==> src/rtl/wstab_pkg.sv <==
// wstab_pkg: shared FSM state type and default parameter values for the
// weight stabilizer slice.
package wstab_pkg;

    typedef enum logic [1:0] {
        IDLE,
        SETTLING,
        LOCKED,
        RELEASING
    } wstab_state_e;

    localparam int unsigned STABLE_CNT = 4;
    localparam int unsigned TOL        = 8;
    localparam int unsigned EMPTY_THR  = 5;
    localparam int unsigned EMPTY_CNT  = 2;
    localparam int unsigned SETTLE_TMO = 64;

endpackage

==> src/rtl/weight_stabilizer_if.sv <==
// weight_stabilizer_if: scale sample input and stabilized weight output bundle.
// master = sample source / weight consumer, slave = stabilizer.
interface weight_stabilizer_if;

    logic [11:0] raw_weight;
    logic        raw_valid;
    logic [11:0] weight;
    logic        locked;
    logic        pkg_strobe;
    logic        settle_err;

    modport master (
        output raw_weight, raw_valid,
        input  weight, locked, pkg_strobe, settle_err
    );

    modport slave (
        input  raw_weight, raw_valid,
        output weight, locked, pkg_strobe, settle_err
    );

endinterface

==> src/rtl/wstab_window_cmp.sv <==
// wstab_window_cmp: |a - b| <= TOL, difference formed at 13 bits so that
// extreme operands (e.g. 0 vs 4095) never wrap into the window.
module wstab_window_cmp #(
    parameter int unsigned TOL = wstab_pkg::TOL
) (
    input  logic [11:0] a_i,
    input  logic [11:0] b_i,
    output logic        in_tol_o
);
    import wstab_pkg::*;

    logic [12:0] diff_d;

    // Absolute difference and window compare
    always_comb begin
        diff_d   = (a_i >= b_i) ? ({1'b0, a_i} - {1'b0, b_i})
                                : ({1'b0, b_i} - {1'b0, a_i});
        in_tol_o = (diff_d <= 13'(TOL));
    end

endmodule

==> src/rtl/weight_stabilizer.sv <==
// weight_stabilizer: locks a scale reading once STABLE_CNT consecutive valid
// samples stay within TOL of a reference, holds it until EMPTY_CNT consecutive
// empty samples are seen, and reports weight 0 whenever nothing is locked.
// Optional settle timeout enabled by macro WSTAB_TIMEOUT_EN.
module weight_stabilizer #(
    parameter int unsigned STABLE_CNT = wstab_pkg::STABLE_CNT,
    parameter int unsigned TOL        = wstab_pkg::TOL,
    parameter int unsigned EMPTY_THR  = wstab_pkg::EMPTY_THR,
    parameter int unsigned EMPTY_CNT  = wstab_pkg::EMPTY_CNT
`ifdef WSTAB_TIMEOUT_EN
    ,
    parameter int unsigned SETTLE_TMO = wstab_pkg::SETTLE_TMO
`endif
) (
    input  logic                clk,
    input  logic                reset,
    weight_stabilizer_if.slave  bus
);
    import wstab_pkg::*;

    localparam int unsigned RW = (STABLE_CNT < 2) ? 1 : $clog2(STABLE_CNT + 1);
    localparam int unsigned EW = (EMPTY_CNT < 2) ? 1 : $clog2(EMPTY_CNT + 1);
    localparam logic [RW-1:0] RUN_LOCK = RW'(STABLE_CNT);
    localparam logic [EW-1:0] ECNT_REL = EW'(EMPTY_CNT);

    wstab_state_e  state_q;
    logic [11:0]   ref_q;
    logic [11:0]   weight_q;
    logic [RW-1:0] run_q;
    logic [RW-1:0] run_inc_d;
    logic [EW-1:0] ecnt_q;
    logic [EW-1:0] ecnt_inc_d;
    logic          locked_q;
    logic          strobe_q;
    logic          empty_d;
    logic          in_tol_d;
    logic          tmo_fire_d;

    assign empty_d = (bus.raw_weight <= 12'(EMPTY_THR));

    wstab_window_cmp #(.TOL(TOL)) u_cmp (
        .a_i      (bus.raw_weight),
        .b_i      (ref_q),
        .in_tol_o (in_tol_d)
    );

    // Saturating increments of the run and empty counters
    always_comb begin
        run_inc_d  = (run_q == '1)  ? run_q  : run_q + RW'(1);
        ecnt_inc_d = (ecnt_q == '1) ? ecnt_q : ecnt_q + EW'(1);
    end

    // Main FSM with registered outputs; only valid samples advance it, the
    // strobe self-clears and the optional timeout acts every clock
    always_ff @(posedge clk or posedge reset) begin
        if (reset) begin
            state_q  <= IDLE;
            ref_q    <= '0;
            weight_q <= '0;
            run_q    <= '0;
            ecnt_q   <= '0;
            locked_q <= 1'b0;
            strobe_q <= 1'b0;
        end else begin
            strobe_q <= 1'b0;
            if (tmo_fire_d) begin
                state_q <= IDLE;
                run_q   <= '0;
            end else if (bus.raw_valid) begin
                case (state_q)
                    IDLE: begin
                        if (!empty_d) begin
                            ref_q <= bus.raw_weight;
                            if (STABLE_CNT <= 1) begin
                                state_q  <= LOCKED;
                                weight_q <= bus.raw_weight;
                                locked_q <= 1'b1;
                                strobe_q <= 1'b1;
                                run_q    <= '0;
                            end else begin
                                state_q <= SETTLING;
                                run_q   <= RW'(1);
                            end
                        end
                    end
                    SETTLING: begin
                        if (empty_d) begin
                            state_q <= IDLE;
                            run_q   <= '0;
                        end else if (in_tol_d) begin
                            if (run_inc_d >= RUN_LOCK) begin
                                state_q  <= LOCKED;
                                weight_q <= ref_q;
                                locked_q <= 1'b1;
                                strobe_q <= 1'b1;
                                run_q    <= '0;
                            end else begin
                                run_q <= run_inc_d;
                            end
                        end else begin
                            ref_q <= bus.raw_weight;
                            run_q <= RW'(1);
                        end
                    end
                    LOCKED: begin
                        if (empty_d) begin
                            if (EMPTY_CNT <= 1) begin
                                state_q  <= IDLE;
                                weight_q <= '0;
                                locked_q <= 1'b0;
                                ecnt_q   <= '0;
                            end else begin
                                state_q <= RELEASING;
                                ecnt_q  <= EW'(1);
                            end
                        end
                    end
                    RELEASING: begin
                        if (!empty_d) begin
                            state_q <= LOCKED;
                            ecnt_q  <= '0;
                        end else if (ecnt_inc_d >= ECNT_REL) begin
                            state_q  <= IDLE;
                            weight_q <= '0;
                            locked_q <= 1'b0;
                            ecnt_q   <= '0;
                        end else begin
                            ecnt_q <= ecnt_inc_d;
                        end
                    end
                    default: state_q <= IDLE;
                endcase
            end
        end
    end

`ifdef WSTAB_TIMEOUT_EN
    localparam int unsigned TW = (SETTLE_TMO < 2) ? 1 : $clog2(SETTLE_TMO + 1);
    localparam logic [TW-1:0] TMO_LAST = TW'(SETTLE_TMO - 1);

    logic [TW-1:0] tmo_q;
    logic          err_q;

    assign tmo_fire_d     = (state_q == SETTLING) && (tmo_q >= TMO_LAST);
    assign bus.settle_err = err_q;

    // Settle timer: counts clocks spent in SETTLING, sticky error on expiry
    always_ff @(posedge clk or posedge reset) begin
        if (reset) begin
            tmo_q <= '0;
            err_q <= 1'b0;
        end else begin
            if ((state_q == SETTLING) && !tmo_fire_d) begin
                tmo_q <= tmo_q + TW'(1);
            end else begin
                tmo_q <= '0;
            end
            if (tmo_fire_d) begin
                err_q <= 1'b1;
            end
        end
    end
`else
    assign tmo_fire_d     = 1'b0;
    assign bus.settle_err = 1'b0;
`endif

    assign bus.weight     = weight_q;
    assign bus.locked     = locked_q;
    assign bus.pkg_strobe = strobe_q;

endmodule

==> src/flat_wrapper.sv <==
// flat-port wrapper written by rule: the top's interface ports become plain ports
module weight_stabilizer_flat import wstab_pkg::*;
#(
    parameter int unsigned STABLE_CNT = wstab_pkg::STABLE_CNT,
    parameter int unsigned TOL        = wstab_pkg::TOL,
    parameter int unsigned EMPTY_THR  = wstab_pkg::EMPTY_THR,
    parameter int unsigned EMPTY_CNT  = wstab_pkg::EMPTY_CNT

)
  (clk, reset, bus_raw_weight, bus_raw_valid, bus_weight, bus_locked, bus_pkg_strobe, bus_settle_err);
  weight_stabilizer_if bus_i ();
  input  logic clk;
  input  logic reset;
  input wire logic [$bits(bus_i.raw_weight)-1:0] bus_raw_weight;
  input wire logic [$bits(bus_i.raw_valid)-1:0] bus_raw_valid;
  output wire logic [$bits(bus_i.weight)-1:0] bus_weight;
  output wire logic [$bits(bus_i.locked)-1:0] bus_locked;
  output wire logic [$bits(bus_i.pkg_strobe)-1:0] bus_pkg_strobe;
  output wire logic [$bits(bus_i.settle_err)-1:0] bus_settle_err;
  assign bus_i.raw_weight = bus_raw_weight;
  assign bus_i.raw_valid = bus_raw_valid;
  assign bus_weight = bus_i.weight;
  assign bus_locked = bus_i.locked;
  assign bus_pkg_strobe = bus_i.pkg_strobe;
  assign bus_settle_err = bus_i.settle_err;
  weight_stabilizer #(.STABLE_CNT(STABLE_CNT), .TOL(TOL), .EMPTY_THR(EMPTY_THR), .EMPTY_CNT(EMPTY_CNT)) u_core (.clk(clk), .reset(reset), .bus(bus_i));
endmodule
==> config.mk <==
export PLATFORM = ihp-sg13g2
export DESIGN_NAME = weight_stabilizer_flat
export DESIGN_NICKNAME = d
export VERILOG_FILES = /design/src/rtl/wstab_pkg.sv /design/src/rtl/weight_stabilizer_if.sv /design/src/rtl/wstab_window_cmp.sv /design/src/rtl/weight_stabilizer.sv /design/src/flat_wrapper.sv
export SDC_FILE = /design/constraint.sdc
export NUM_CORES = 1
export LEC_CHECK = 0
export BUFFER_PORTS_ARGS = -buffer_cell sg13g2_buf_2
export CAP_MARGIN = 20
export CORE_MARGIN = 25
export CORE_UTILIZATION = 30
export DETAILED_ROUTE_END_ITERATION = 8
export GPL_TIMING_DRIVEN = 0
export PLACE_DENSITY = 0.58
export SKIP_CTS_REPAIR_TIMING = 1
export SYNTH_ARGS = -nofsm -noshare
export SYNTH_HDL_FRONTEND = slang
export SYNTH_SLANG_ARGS = --single-unit
==> constraint.sdc <==
create_clock -name clk -period 4.8 [get_ports clk]
set_input_delay 0.96 -clock clk [delete_from_list [all_inputs] [get_ports clk]]
set_output_delay 0.96 -clock clk [all_outputs]
set_load 0.02 [all_outputs]
==> results.yml, run 1 <==
global_route:
  global_route.usage.metal3_pct: 7.94
  initial_antenna_violation_count: 0
  grt_first_pass_wirelength_um: 15600
  global_route.overflow_total: 0
  globalRoute.busiestLayer: "Metal2"
  vias_in_the_first_global_route: 2537
  gr-usage-metal2_pct: 10.8
  groute.layer.metal4.usage_pct: 0
  grt_start_max_net_pins: 9
  grt.total_usage_pct: 4.61
floorplan:
  floorplan.die.width_um: 172
  initial_core_util_pct: 31.4
  well_tap_count: 0
  fp.coreArea_mm2: 0.0142
  fp-row-count: 31
  dieArea_mm2: 0.0296
  io_count: 30
  fp.dieH_um: 172
logic_synthesis:
  post_synth_main_area_contributors: "sg13g2_dfrbpq_1 34%, sg13g2_mux2_1 8.1%, sg13g2_o21ai_1 7.9%"
  netlist-cell-type-count: 33
  synth_nets: 343
  post_synth_instance_area_mm2: 0.00447
  yosys.area.top_type: "sg13g2_dfrbpq_1"
  netlist_instances: 328
  mean_area_per_synthesized_cell_um2: 13.6
  synth-main-ff-cell: "sg13g2_dfrbpq_1"
  synth_top_cell_area_share_pct: 34.0
  seq_area_frac_synth_pct: 34.0
  yosys_warnings: 1
  ys_ff_latch: 31
setup_path:
  setup.worst_path.start_class: "primary input"
  slowest_delay_ps: 280
  setup.worst_path.class: "in -> reg"
  worst-endpoint-required_ps: 4900
  critPathArrivalTime_ps: 3860
  crit-reg2reg-launch: "u_core.ref_q[10]"
  timing.critical_path.slowest_stage_cell: "sg13g2_a221oi_1"
  cp_common_cell: "sg13g2_nand3_1"
  path_max_fanout: 8
  path_cells: "buf_2, buf_1, a221oi_1, o21ai_1, o21ai_1, nand3_1, a21oi_1, mux2_1, xor2_1, and4_1, nand3_1, nand3_1, buf_8, buf_1, mux2_1"
  crit_path_start: "bus_raw_weight[2]"
  endpoint_kind: "flop"
route:
  wire_per_inst_um: 26.5
  ant_nets: 0
  via_count: 2467
  drcViolationCount: 0
  average_vias_per_placed_instance: 6.60
  drt_first_iter_violations: 115
  dr_pass1_iterations: 4
  drt-metal2-wl_um: 4900
  finalWirelength_um: 9900
  route.metal4.wl_um: 275
  detailroute.wirelength.metal3_um: 4710
clocking:
  path_clk_slew_ps: 40
  clock_tree_from_tritoncts: "built"
  cts-buffers-inserted: 9
  clock_tree.root_cell: "sg13g2_buf_4"
  cts_sinks: 31
  insertion_delay_ps: 230
  cts_max_level: 3
  clock_tree.buffer_depth: 2
placement:
  portBuffers: 26
  hpwl_after_detailed_placement_um: 7850
  gp_routability_congestion: 0.464
hold_path:
  holdCritStartpoint: "u_core.bus.weight[11]"
  timing.hold.worst.class: "reg -> reg"
final_layout:
  final-seq-area_mm2: 0.00152
  final_layout_size_suffix_gt1_share_pct: 12.6
  multi_input_combinational_cell_area_mm2: 0.00271
  final_net_count: 390
  fillers: 954
  synth_to_layout_area_growth_pct: 9.96
  inserted_diodes: 0
  most_common_cell_after_layout_fill_and_taps_aside: "sg13g2_o21ai_1"
  mostFrequentLayoutCells: "39 x sg13g2_o21ai_1, 32 x sg13g2_nor2_1, 31 x sg13g2_dfrbpq_1"
timing:
  worst_pin_slew_ps: 497
  period_minus_slack_ps: 3750
  worst_max_slew_margin_expressed_relative_to_the_limit_pct: 80.2
  tns_ps: 0
  fanout_violations: 0
  timing_max_transition_violations_final: 0
  rsz0062_at_grt: "no"
  worst_hold_slack_ps: 282
  fin_crit_sh_pct: 78.2
  final-setup-viol-count: 0
  clock_skew_ps: 14.6
  maximum_achievable_frequency_mhz: 266
  hold_violation_count_in_the_final_report: 0
power:
  power.density_cell_area_mw_per_mm2: 135
  ir_drop_mv: 1.29
  power.leakage_uw: 0.600
flow_run:
  maxCapViolCount: 0
run_status:
  status: "completed"
-- layer usage --
layer | up-vias | part of all wire, %
Metal5 | - | 0.12
Metal4 | 2 | 2.8
Metal3 | 74 | 48
Metal2 | 1120 | 50
Metal1 | 1271 | -
-- where the power goes --
part	internal, µW	switching (µW)	total [µW]
clock	69.3	72.3	142
sequential	357	9.38	367
combinational	67.5	87.3	155
total	494	169	664
-- cell families (layout without fill, tap and decap cells) --
logic type | Yosys count | count (layout) | share of synthesized area, %
compound gates | 86 | 86 | 19.7
xor+xnor | 10 | 10 | 3.25
other cells | 1 | 1 | 0.163
flops | 31 | 31 | 34.0
mux | 20 | 20 | 8.13
simple gates | 148 | 148 | 29.7
buf+inv | 32 | 78 | 5.04
-- worst paths after layout --
check / end / slack (ps) / depth (start not counted)
max reg2reg: u_core.ref_q[0] / 1640 / 15
max in group asynchronous: u_core.bus.weight[1] / 3290 / 4
max: u_core.ref_q[0] / 1050 / 15
min in group asynchronous: u_core.ref_q[9] / 1090 / 3
min reg2reg: u_core.bus.weight[11] / 280 / 2
min: u_core.bus.weight[11] / 280 / 2
-- worst max-delay path, delay by kind of cell --
kind,cells,cell delay [ps]
multiplexers,2,440
buffers and inverters,4,560
XOR/XNOR,1,110
AO/OA/AOI/OAI,4,890
AND/OR/NAND/NOR,4,900
-- layout make-up --
type	count	share of cell area [%]
inverter	21	2.33
tie	1	0.148
sequential	31	30.9
timing repair buffer	36	6.28
buffer	11	2.25
clock buffer	9	2.66
clock inverter	1	0.111
multi-input combinational	264	55.3
-- sequential cells by signal, summed over array words and instances, names as in the netlist --
name,count
u_core.bus.locked,1
u_core.bus.pkg_strobe,1
u_core.bus.weight,12
u_core.ecnt_q,1
u_core.ref_q,12
u_core.run_q,2
u_core.state_q,2
-- Yosys cell counts (5+ instances only) --
cell	n
sg13g2_a221oi_1	9
sg13g2_nand3_1	14
sg13g2_nand4_1	7
sg13g2_a21o_1	10
sg13g2_and2_1	6
sg13g2_a22oi_1	8
sg13g2_and3_1	5
sg13g2_inv_1	21
sg13g2_nor3_1	9
sg13g2_nand2_1	29
sg13g2_mux2_1	20
sg13g2_nor2_1	32
sg13g2_nand2b_1	20
sg13g2_xor2_1	6
sg13g2_buf_1	5
sg13g2_dfrbpq_1	31
sg13g2_a21oi_1	20
sg13g2_nor2b_1	10
sg13g2_o21ai_1	39
-- stage by stage --
stage / area [µm²] / setup WS [ps] / cells / power (µW) / utilization (%)
finish: 4910 / 1050 / 374 / 664 / 34.5
global placement: 4700 / 1060 / 354 / 520 / 33.0
CTS: 4910 / 1060 / 374 / 666 / 34.5
global route: 4910 / 782 / 374 / 696 / 34.5
detailed placement: 4770 / 827 / 364 / 523 / 33.5
floorplan: 4470 / 1780 / 328 / 486 / -
(Power assumes the default switching activity.)
==> run 2: changes to the inputs <==
Settings changed: ABC_AREA set to 1.
Clock period 4.8 ns to 3.7 ns, I/O delays scaled along.
==> run 2 against run 1 <==
Against the previous run:
- die area down 3.6%
- wire length down 19%
- utilization down 0.53 points
- cell count up 9.4%
- critical path type unchanged
- global-route usage down 0.64 points
- design area down 4.2%
- total power up 140%
- synthesized cell count up 10%
- critical endpoint is now u_core.bus.weight[4]
- critical path depth up 11
==> results.yml, run 2 <==
floorplan:
  well_tap_count: 0
  io_count: 30
  fp.coreArea_mm2: 0.0138
  dieArea_mm2: 0.0285
  floorplan.die.width_um: 169
  initial_core_util_pct: 30.6
  fp.dieH_um: 169
  fp-row-count: 31
logic_synthesis:
  synth_xor_area_share_pct: 1.71
  synth_top_cell_area_share_pct: 35.8
  ys_ff_latch: 31
  seq_area_frac_synth_pct: 35.8
  synth_nets: 376
  synth-main-ff-cell: "sg13g2_dfrbpq_1"
  yosys.area.top_type: "sg13g2_dfrbpq_1"
  netlist-cell-type-count: 28
  post_synth_instance_area_mm2: 0.00424
  yosys-top-cells-count: "94 x sg13g2_nand2_1, 47 x sg13g2_inv_1, 35 x sg13g2_nor2_1"
  yosys-mux-area-fraction_pct: 0
  netlist_instances: 361
  synth_compound_area_share_pct: 12.3
  mean_area_per_synthesized_cell_um2: 11.7
  yosys_warnings: 1
  post_synth_and_or_nand_nor_area_fraction_pct: 40.8
  yosys.cell_count.top_type: "sg13g2_nand2_1"
  synth_comb_area_leader: "simple AND/OR/NAND/NOR gates"
  post_synth_main_area_contributors: "sg13g2_dfrbpq_1 36%, sg13g2_nand2_1 16%, sg13g2_o21ai_1 6.2%"
timing:
  final-setup-viol-count: 0
  timing_max_transition_violations_final: 0
  maximum_achievable_frequency_mhz: 315
  rsz0062_at_grt: "no"
  tns_ps: 0
  hold_violation_count_in_the_final_report: 0
  worst_slack_ps: 525
  worst_max_slew_margin_expressed_relative_to_the_limit_pct: 90.3
  worst_pin_slew_ps: 244
  period_minus_slack_ps: 3170
  fanout_violations: 0
  fin_crit_sh_pct: 85.8
  clock_skew_ps: 4.33
route:
  ant_nets: 0
  wire_per_inst_um: 19.6
  dr_pass1_iterations: 4
  route.metal4.wl_um: 23
  detailroute.wirelength.metal3_um: 3420
  average_vias_per_placed_instance: 5.36
  via_count: 2194
  drt_first_iter_violations: 112
  drcViolationCount: 0
  drt-metal2-wl_um: 4560
  finalWirelength_um: 8000
setup_path:
  crit-reg2reg-launch: "u_core.ref_q[5]"
  setup.worst_path.class: "in -> reg"
  path_max_fanout: 8
  critPathArrivalTime_ps: 3280
  endpoint_kind: "flop"
  crit_path_start: "bus_raw_weight[5]"
  setup.worst_path.start_class: "primary input"
  worst-endpoint-required_ps: 3800
final_layout:
  fillers: 958
  most_common_cell_after_layout_fill_and_taps_aside: "sg13g2_nand2_1"
  synth_to_layout_area_growth_pct: 10.9
  mostFrequentLayoutCells: "94 x sg13g2_nand2_1, 48 x sg13g2_inv_1, 35 x sg13g2_nor2_1"
  inserted_diodes: 0
  final_net_count: 425
  final_layout_size_suffix_gt1_share_pct: 21.3
clocking:
  clock_tree.buffer_depth: 2
  cts_sinks: 31
  insertion_delay_ps: 220
  clock_tree.root_cell: "sg13g2_buf_4"
  path_clk_slew_ps: 30
  clock_tree_from_tritoncts: "built"
  cts_max_level: 3
  cts-buffers-inserted: 9
global_route:
  global_route.overflow_total: 0
  grt.total_usage_pct: 3.97
  vias_in_the_first_global_route: 2255
  grt_start_max_net_pins: 9
  initial_antenna_violation_count: 0
  grt_first_pass_wirelength_um: 13100
power:
  ir_drop_mv: 6.90
  p_total_uw: 1620
  power.density_cell_area_mw_per_mm2: 345
  power.leakage_uw: 0.581
hold_path:
  timing.hold.worst.class: "reg -> reg"
  holdCritStartpoint: "u_core.bus.weight[6]"
placement:
  dp_slack_ps: 309
  hpwl_after_detailed_placement_um: 6810
  portBuffers: 28
  gp_routability_congestion: 0.503
flow_run:
  maxCapViolCount: 0
run_status:
  status: "completed"
==> run 2: changes by cell type after synthesis, sizes merged, moves of 8 or more <==
| cell | delta |
|---|---|
| nand2 | +84 |
| a221oi | -8 |
| a21o | -9 |
| inv | +34 |
| nor2 | +18 |
| mux2 | -20 |
| nand2b | -15 |
| o21ai | -10 |
| nor3 | -9 |
==> run 2: layer usage <==
| layer | track usage, % | part of all wire [%] | vias up |
|---|---|---|---|
| Metal1 | - | - | 1246 |
| Metal2 | 10.2 | 57 | 940 |
| Metal3 | 6.17 | 43 | 8 |
| Metal4 | 0 | 0.29 | 0 |
| Metal5 | 0 | 0 | - |
==> run 2: per-stage QoR <==
step / utilization (%) / std cells / hold WS (ps) / cell area (µm²)
global route: 34.0 / 409 / 300 / 4700
floorplan: - / 361 / 275 / 4240
finish: 34.0 / 409 / 291 / 4700
detailed placement: 33.0 / 399 / 283 / 4570
global placement: 32.5 / 389 / 278 / 4490
CTS: 34.0 / 409 / 295 / 4700
==> run 2: path summary, 6_finish.rpt <==
| check | endpoint | slack (ps) | cells after the start |
|---|---|---|---|
| worst min-delay path | u_core.bus.weight[6] | 290 | 2 |
| worst max-delay path | u_core.bus.weight[4] | 530 | 26 |
| max in group asynchronous | u_core.ref_q[4] | 2320 | 5 |
| min in group asynchronous | u_core.ref_q[7] | 850 | 3 |
| worst max register to register | u_core.bus.weight[4] | 930 | 24 |
| worst min register to register | u_core.bus.weight[6] | 290 | 2 |
==> run 2: layout make-up <==
type,instances,area (µm²),area share (%)
inverters,55,318,6.75
multi-input cells,268,2320,49.4
plain buffers,6,72.6,1.54
repair buffers,38,327,6.95
clock buffers,9,131,2.78
tie cells,1,7.26,0.154
flip-flops and latches,31,1520,32.3
clock inverters,1,5.44,0.116
==> run 2: worst max-delay path, stage by stage <==
cell,delay (ps)
sg13g2_buf_2,80
sg13g2_inv_2,30
sg13g2_nor2_1,40
sg13g2_nor2_1,130
sg13g2_nand2_2,110
sg13g2_nor2_2,80
sg13g2_nand3_1,110
sg13g2_nand2_1,70
sg13g2_nand2_1,70
sg13g2_nand2_2,80
sg13g2_nand2_2,130
sg13g2_buf_4,120
sg13g2_buf_1,150
sg13g2_o21ai_1,130
sg13g2_nand2_1,100
sg13g2_xnor2_1,90
sg13g2_nand3_1,120
sg13g2_nor2_2,110
sg13g2_nand2_1,70
sg13g2_nand2_1,50
sg13g2_nand2_2,100
sg13g2_nor2_2,110
sg13g2_buf_8,100
sg13g2_buf_1,220
sg13g2_nand2_2,80
sg13g2_nand2_1,40
==> run 2: logic make-up (layout without fill, tap and decap cells) <==
group	count (synthesis)	after routing
compound gates	56	56
xor+xnor	5	5
buf+inv	61	109
flops	31	31
other cells	1	1
simple gates	207	207
==> run 2: power by group <==
group | internal (µW) | total [µW] | switching, µW
registers | 645 | 720 | 74.5
logic | 282 | 739 | 457
clock network | 89.3 | 162 | 72.6
total | 1020 | 1620 | 604
==> run 3: changes to the inputs <==
Settings changed: MAX_ROUTING_LAYER set to Metal4.
==> run 3 against run 2 <==
Against the previous run:
- non-clock buffer count stayed put
- sequential power about the same
- clock skew is essentially flat
- setup slack better by 11 ps
- total power fell by 0.19%
- critical path depth stayed put
- design area stayed put
- register-to-register slack barely moved
- count of clock-buffer cells in the layout is the same
- cell count is the same
- hold slack got worse by 1.5 ps
- first-iteration DRC count increased by 22%
- highest routed layer unchanged
==> results.yml, run 3 (synthesized netlist as in run 2, its figures left out) <==
run_status:
  status: "completed"
clocking:
  clock_tree.root_cell: "sg13g2_buf_4"
  cts_max_level: 3
  insertion_delay_ps: 220
  cts-buffers-inserted: 9
  path_clk_slew_ps: 30
  clock_tree.buffer_depth: 2
  cts_sinks: 31
  clock_tree_from_tritoncts: "built"
floorplan:
  floorplan.die.width_um: 169
  io_count: 30
  fp-row-count: 31
  initial_core_util_pct: 30.6
  well_tap_count: 0
  fp.dieH_um: 169
  fp.coreArea_mm2: 0.0138
  dieArea_mm2: 0.0285
final_layout:
  synth_to_layout_area_growth_pct: 10.9
  inserted_diodes: 0
  final_layout_size_suffix_gt1_share_pct: 21.3
  utilization_pct: 34.0
  final_net_count: 425
  mostFrequentLayoutCells: "94 x sg13g2_nand2_1, 48 x sg13g2_inv_1, 35 x sg13g2_nor2_1"
  most_common_cell_after_layout_fill_and_taps_aside: "sg13g2_nand2_1"
route:
  drt_first_iter_violations: 137
  drcViolationCount: 0
  finalWirelength_um: 8000
  ant_nets: 0
  wire_per_inst_um: 19.6
  dr_pass1_iterations: 4
  via_count: 2199
  average_vias_per_placed_instance: 5.38
setup_path:
  path_max_fanout: 8
  setup.worst_path.start_class: "primary input"
  endpoint_kind: "flop"
  worst-endpoint-required_ps: 3800
  setup.worst_path.class: "in -> reg"
  critPathArrivalTime_ps: 3260
timing:
  worst_hold_slack_ps: 289
  clock_skew_ps: 4.28
  rsz0062_at_grt: "no"
  hold_violation_count_in_the_final_report: 0
  timing_max_transition_violations_final: 0
  maximum_achievable_frequency_mhz: 316
  period_minus_slack_ps: 3160
  fanout_violations: 0
  final-setup-viol-count: 0
  worst_slack_ps: 536
  fin_crit_sh_pct: 85.5
  worst_pin_slew_ps: 241
  tns_ps: 0
  worst_max_slew_margin_expressed_relative_to_the_limit_pct: 90.4
global_route:
  grt_start_max_net_pins: 9
  grt.total_usage_pct: 5.52
  initial_antenna_violation_count: 0
  grt_first_pass_wirelength_um: 13100
  vias_in_the_first_global_route: 2264
  global_route.overflow_total: 0
placement:
  dp_slack_ps: 309
  gp_routability_congestion: 0.621
  portBuffers: 28
  hpwl_after_detailed_placement_um: 6810
hold_path:
  timing.hold.worst.class: "reg -> reg"
power:
  p_total_uw: 1620
  power.density_cell_area_mw_per_mm2: 344
  ir_drop_mv: 6.88
  power.leakage_uw: 0.581
flow_run:
  maxCapViolCount: 0
==> run 3: layout make-up <==
| type | instances | area [µm²] |
|---|---|---|
| sequential | 31 | 1520 |
| timing repair buffer | 38 | 327 |
| fill | 958 | 9140 |
| multi-input combinational | 268 | 2320 |
| buffer | 6 | 72.6 |
| clock buffer | 9 | 131 |
| inverter | 55 | 318 |
| clock inverter | 1 | 5.44 |
| tie | 1 | 7.26 |
==> run 3: layer usage <==
layer	global-route usage, %	wire length (µm)	vias to the layer above
Metal1	-	-	1249
Metal2	10.2	4530	942
Metal3	6.16	3450	8
Metal4	0	21	0
Metal5	-	0	-
==> run 3: through the flow <==
stage	instances	area, µm²
after floorplan	361	4240
after global placement	389	4490
after detailed placement	399	4570
after CTS	409	4700
after global routing	409	4700
final	409	4700
==> run 3: worst paths after layout <==
kind                                        from               endpoint  slack [ps]  depth (start not counted)
hold reg to reg            u_core.bus.weight[10]  u_core.bus.weight[10]         290                          2
setup / recovery               bus_raw_weight[5]  u_core.bus.weight[11]         540                         26
max in group asynchronous                  reset        u_core.ref_q[4]        2320                          5
hold / removal             u_core.bus.weight[10]  u_core.bus.weight[10]         290                          2
min in group asynchronous                  reset        u_core.ref_q[7]         850                          3
setup reg to reg                 u_core.ref_q[5]  u_core.bus.weight[11]         940                         24
==> run 3: critical path: stages <==
cell,delay (ps)
sg13g2_buf_2,80
sg13g2_inv_2,30
sg13g2_nor2_1,40
sg13g2_nor2_1,130
sg13g2_nand2_2,110
sg13g2_nor2_2,80
sg13g2_nand3_1,110
sg13g2_nand2_1,70
sg13g2_nand2_1,70
sg13g2_nand2_2,80
sg13g2_nand2_2,130
sg13g2_buf_4,120
sg13g2_buf_1,150
sg13g2_o21ai_1,130
sg13g2_nand2_1,100
sg13g2_xnor2_1,90
sg13g2_nand3_1,120
sg13g2_nor2_2,110
sg13g2_nand2_1,70
sg13g2_nand2_1,50
sg13g2_nand2_2,100
sg13g2_nor2_2,120
sg13g2_buf_8,100
sg13g2_buf_1,210
sg13g2_nand2_2,80
sg13g2_nand2_1,40
==> run 3: report_power, final <==
part,total (µW),internal (µW),switching (µW)
sequential,720,645,74.4
clock,162,89.3,72.0
combinational,736,282,454
total,1620,1020,601
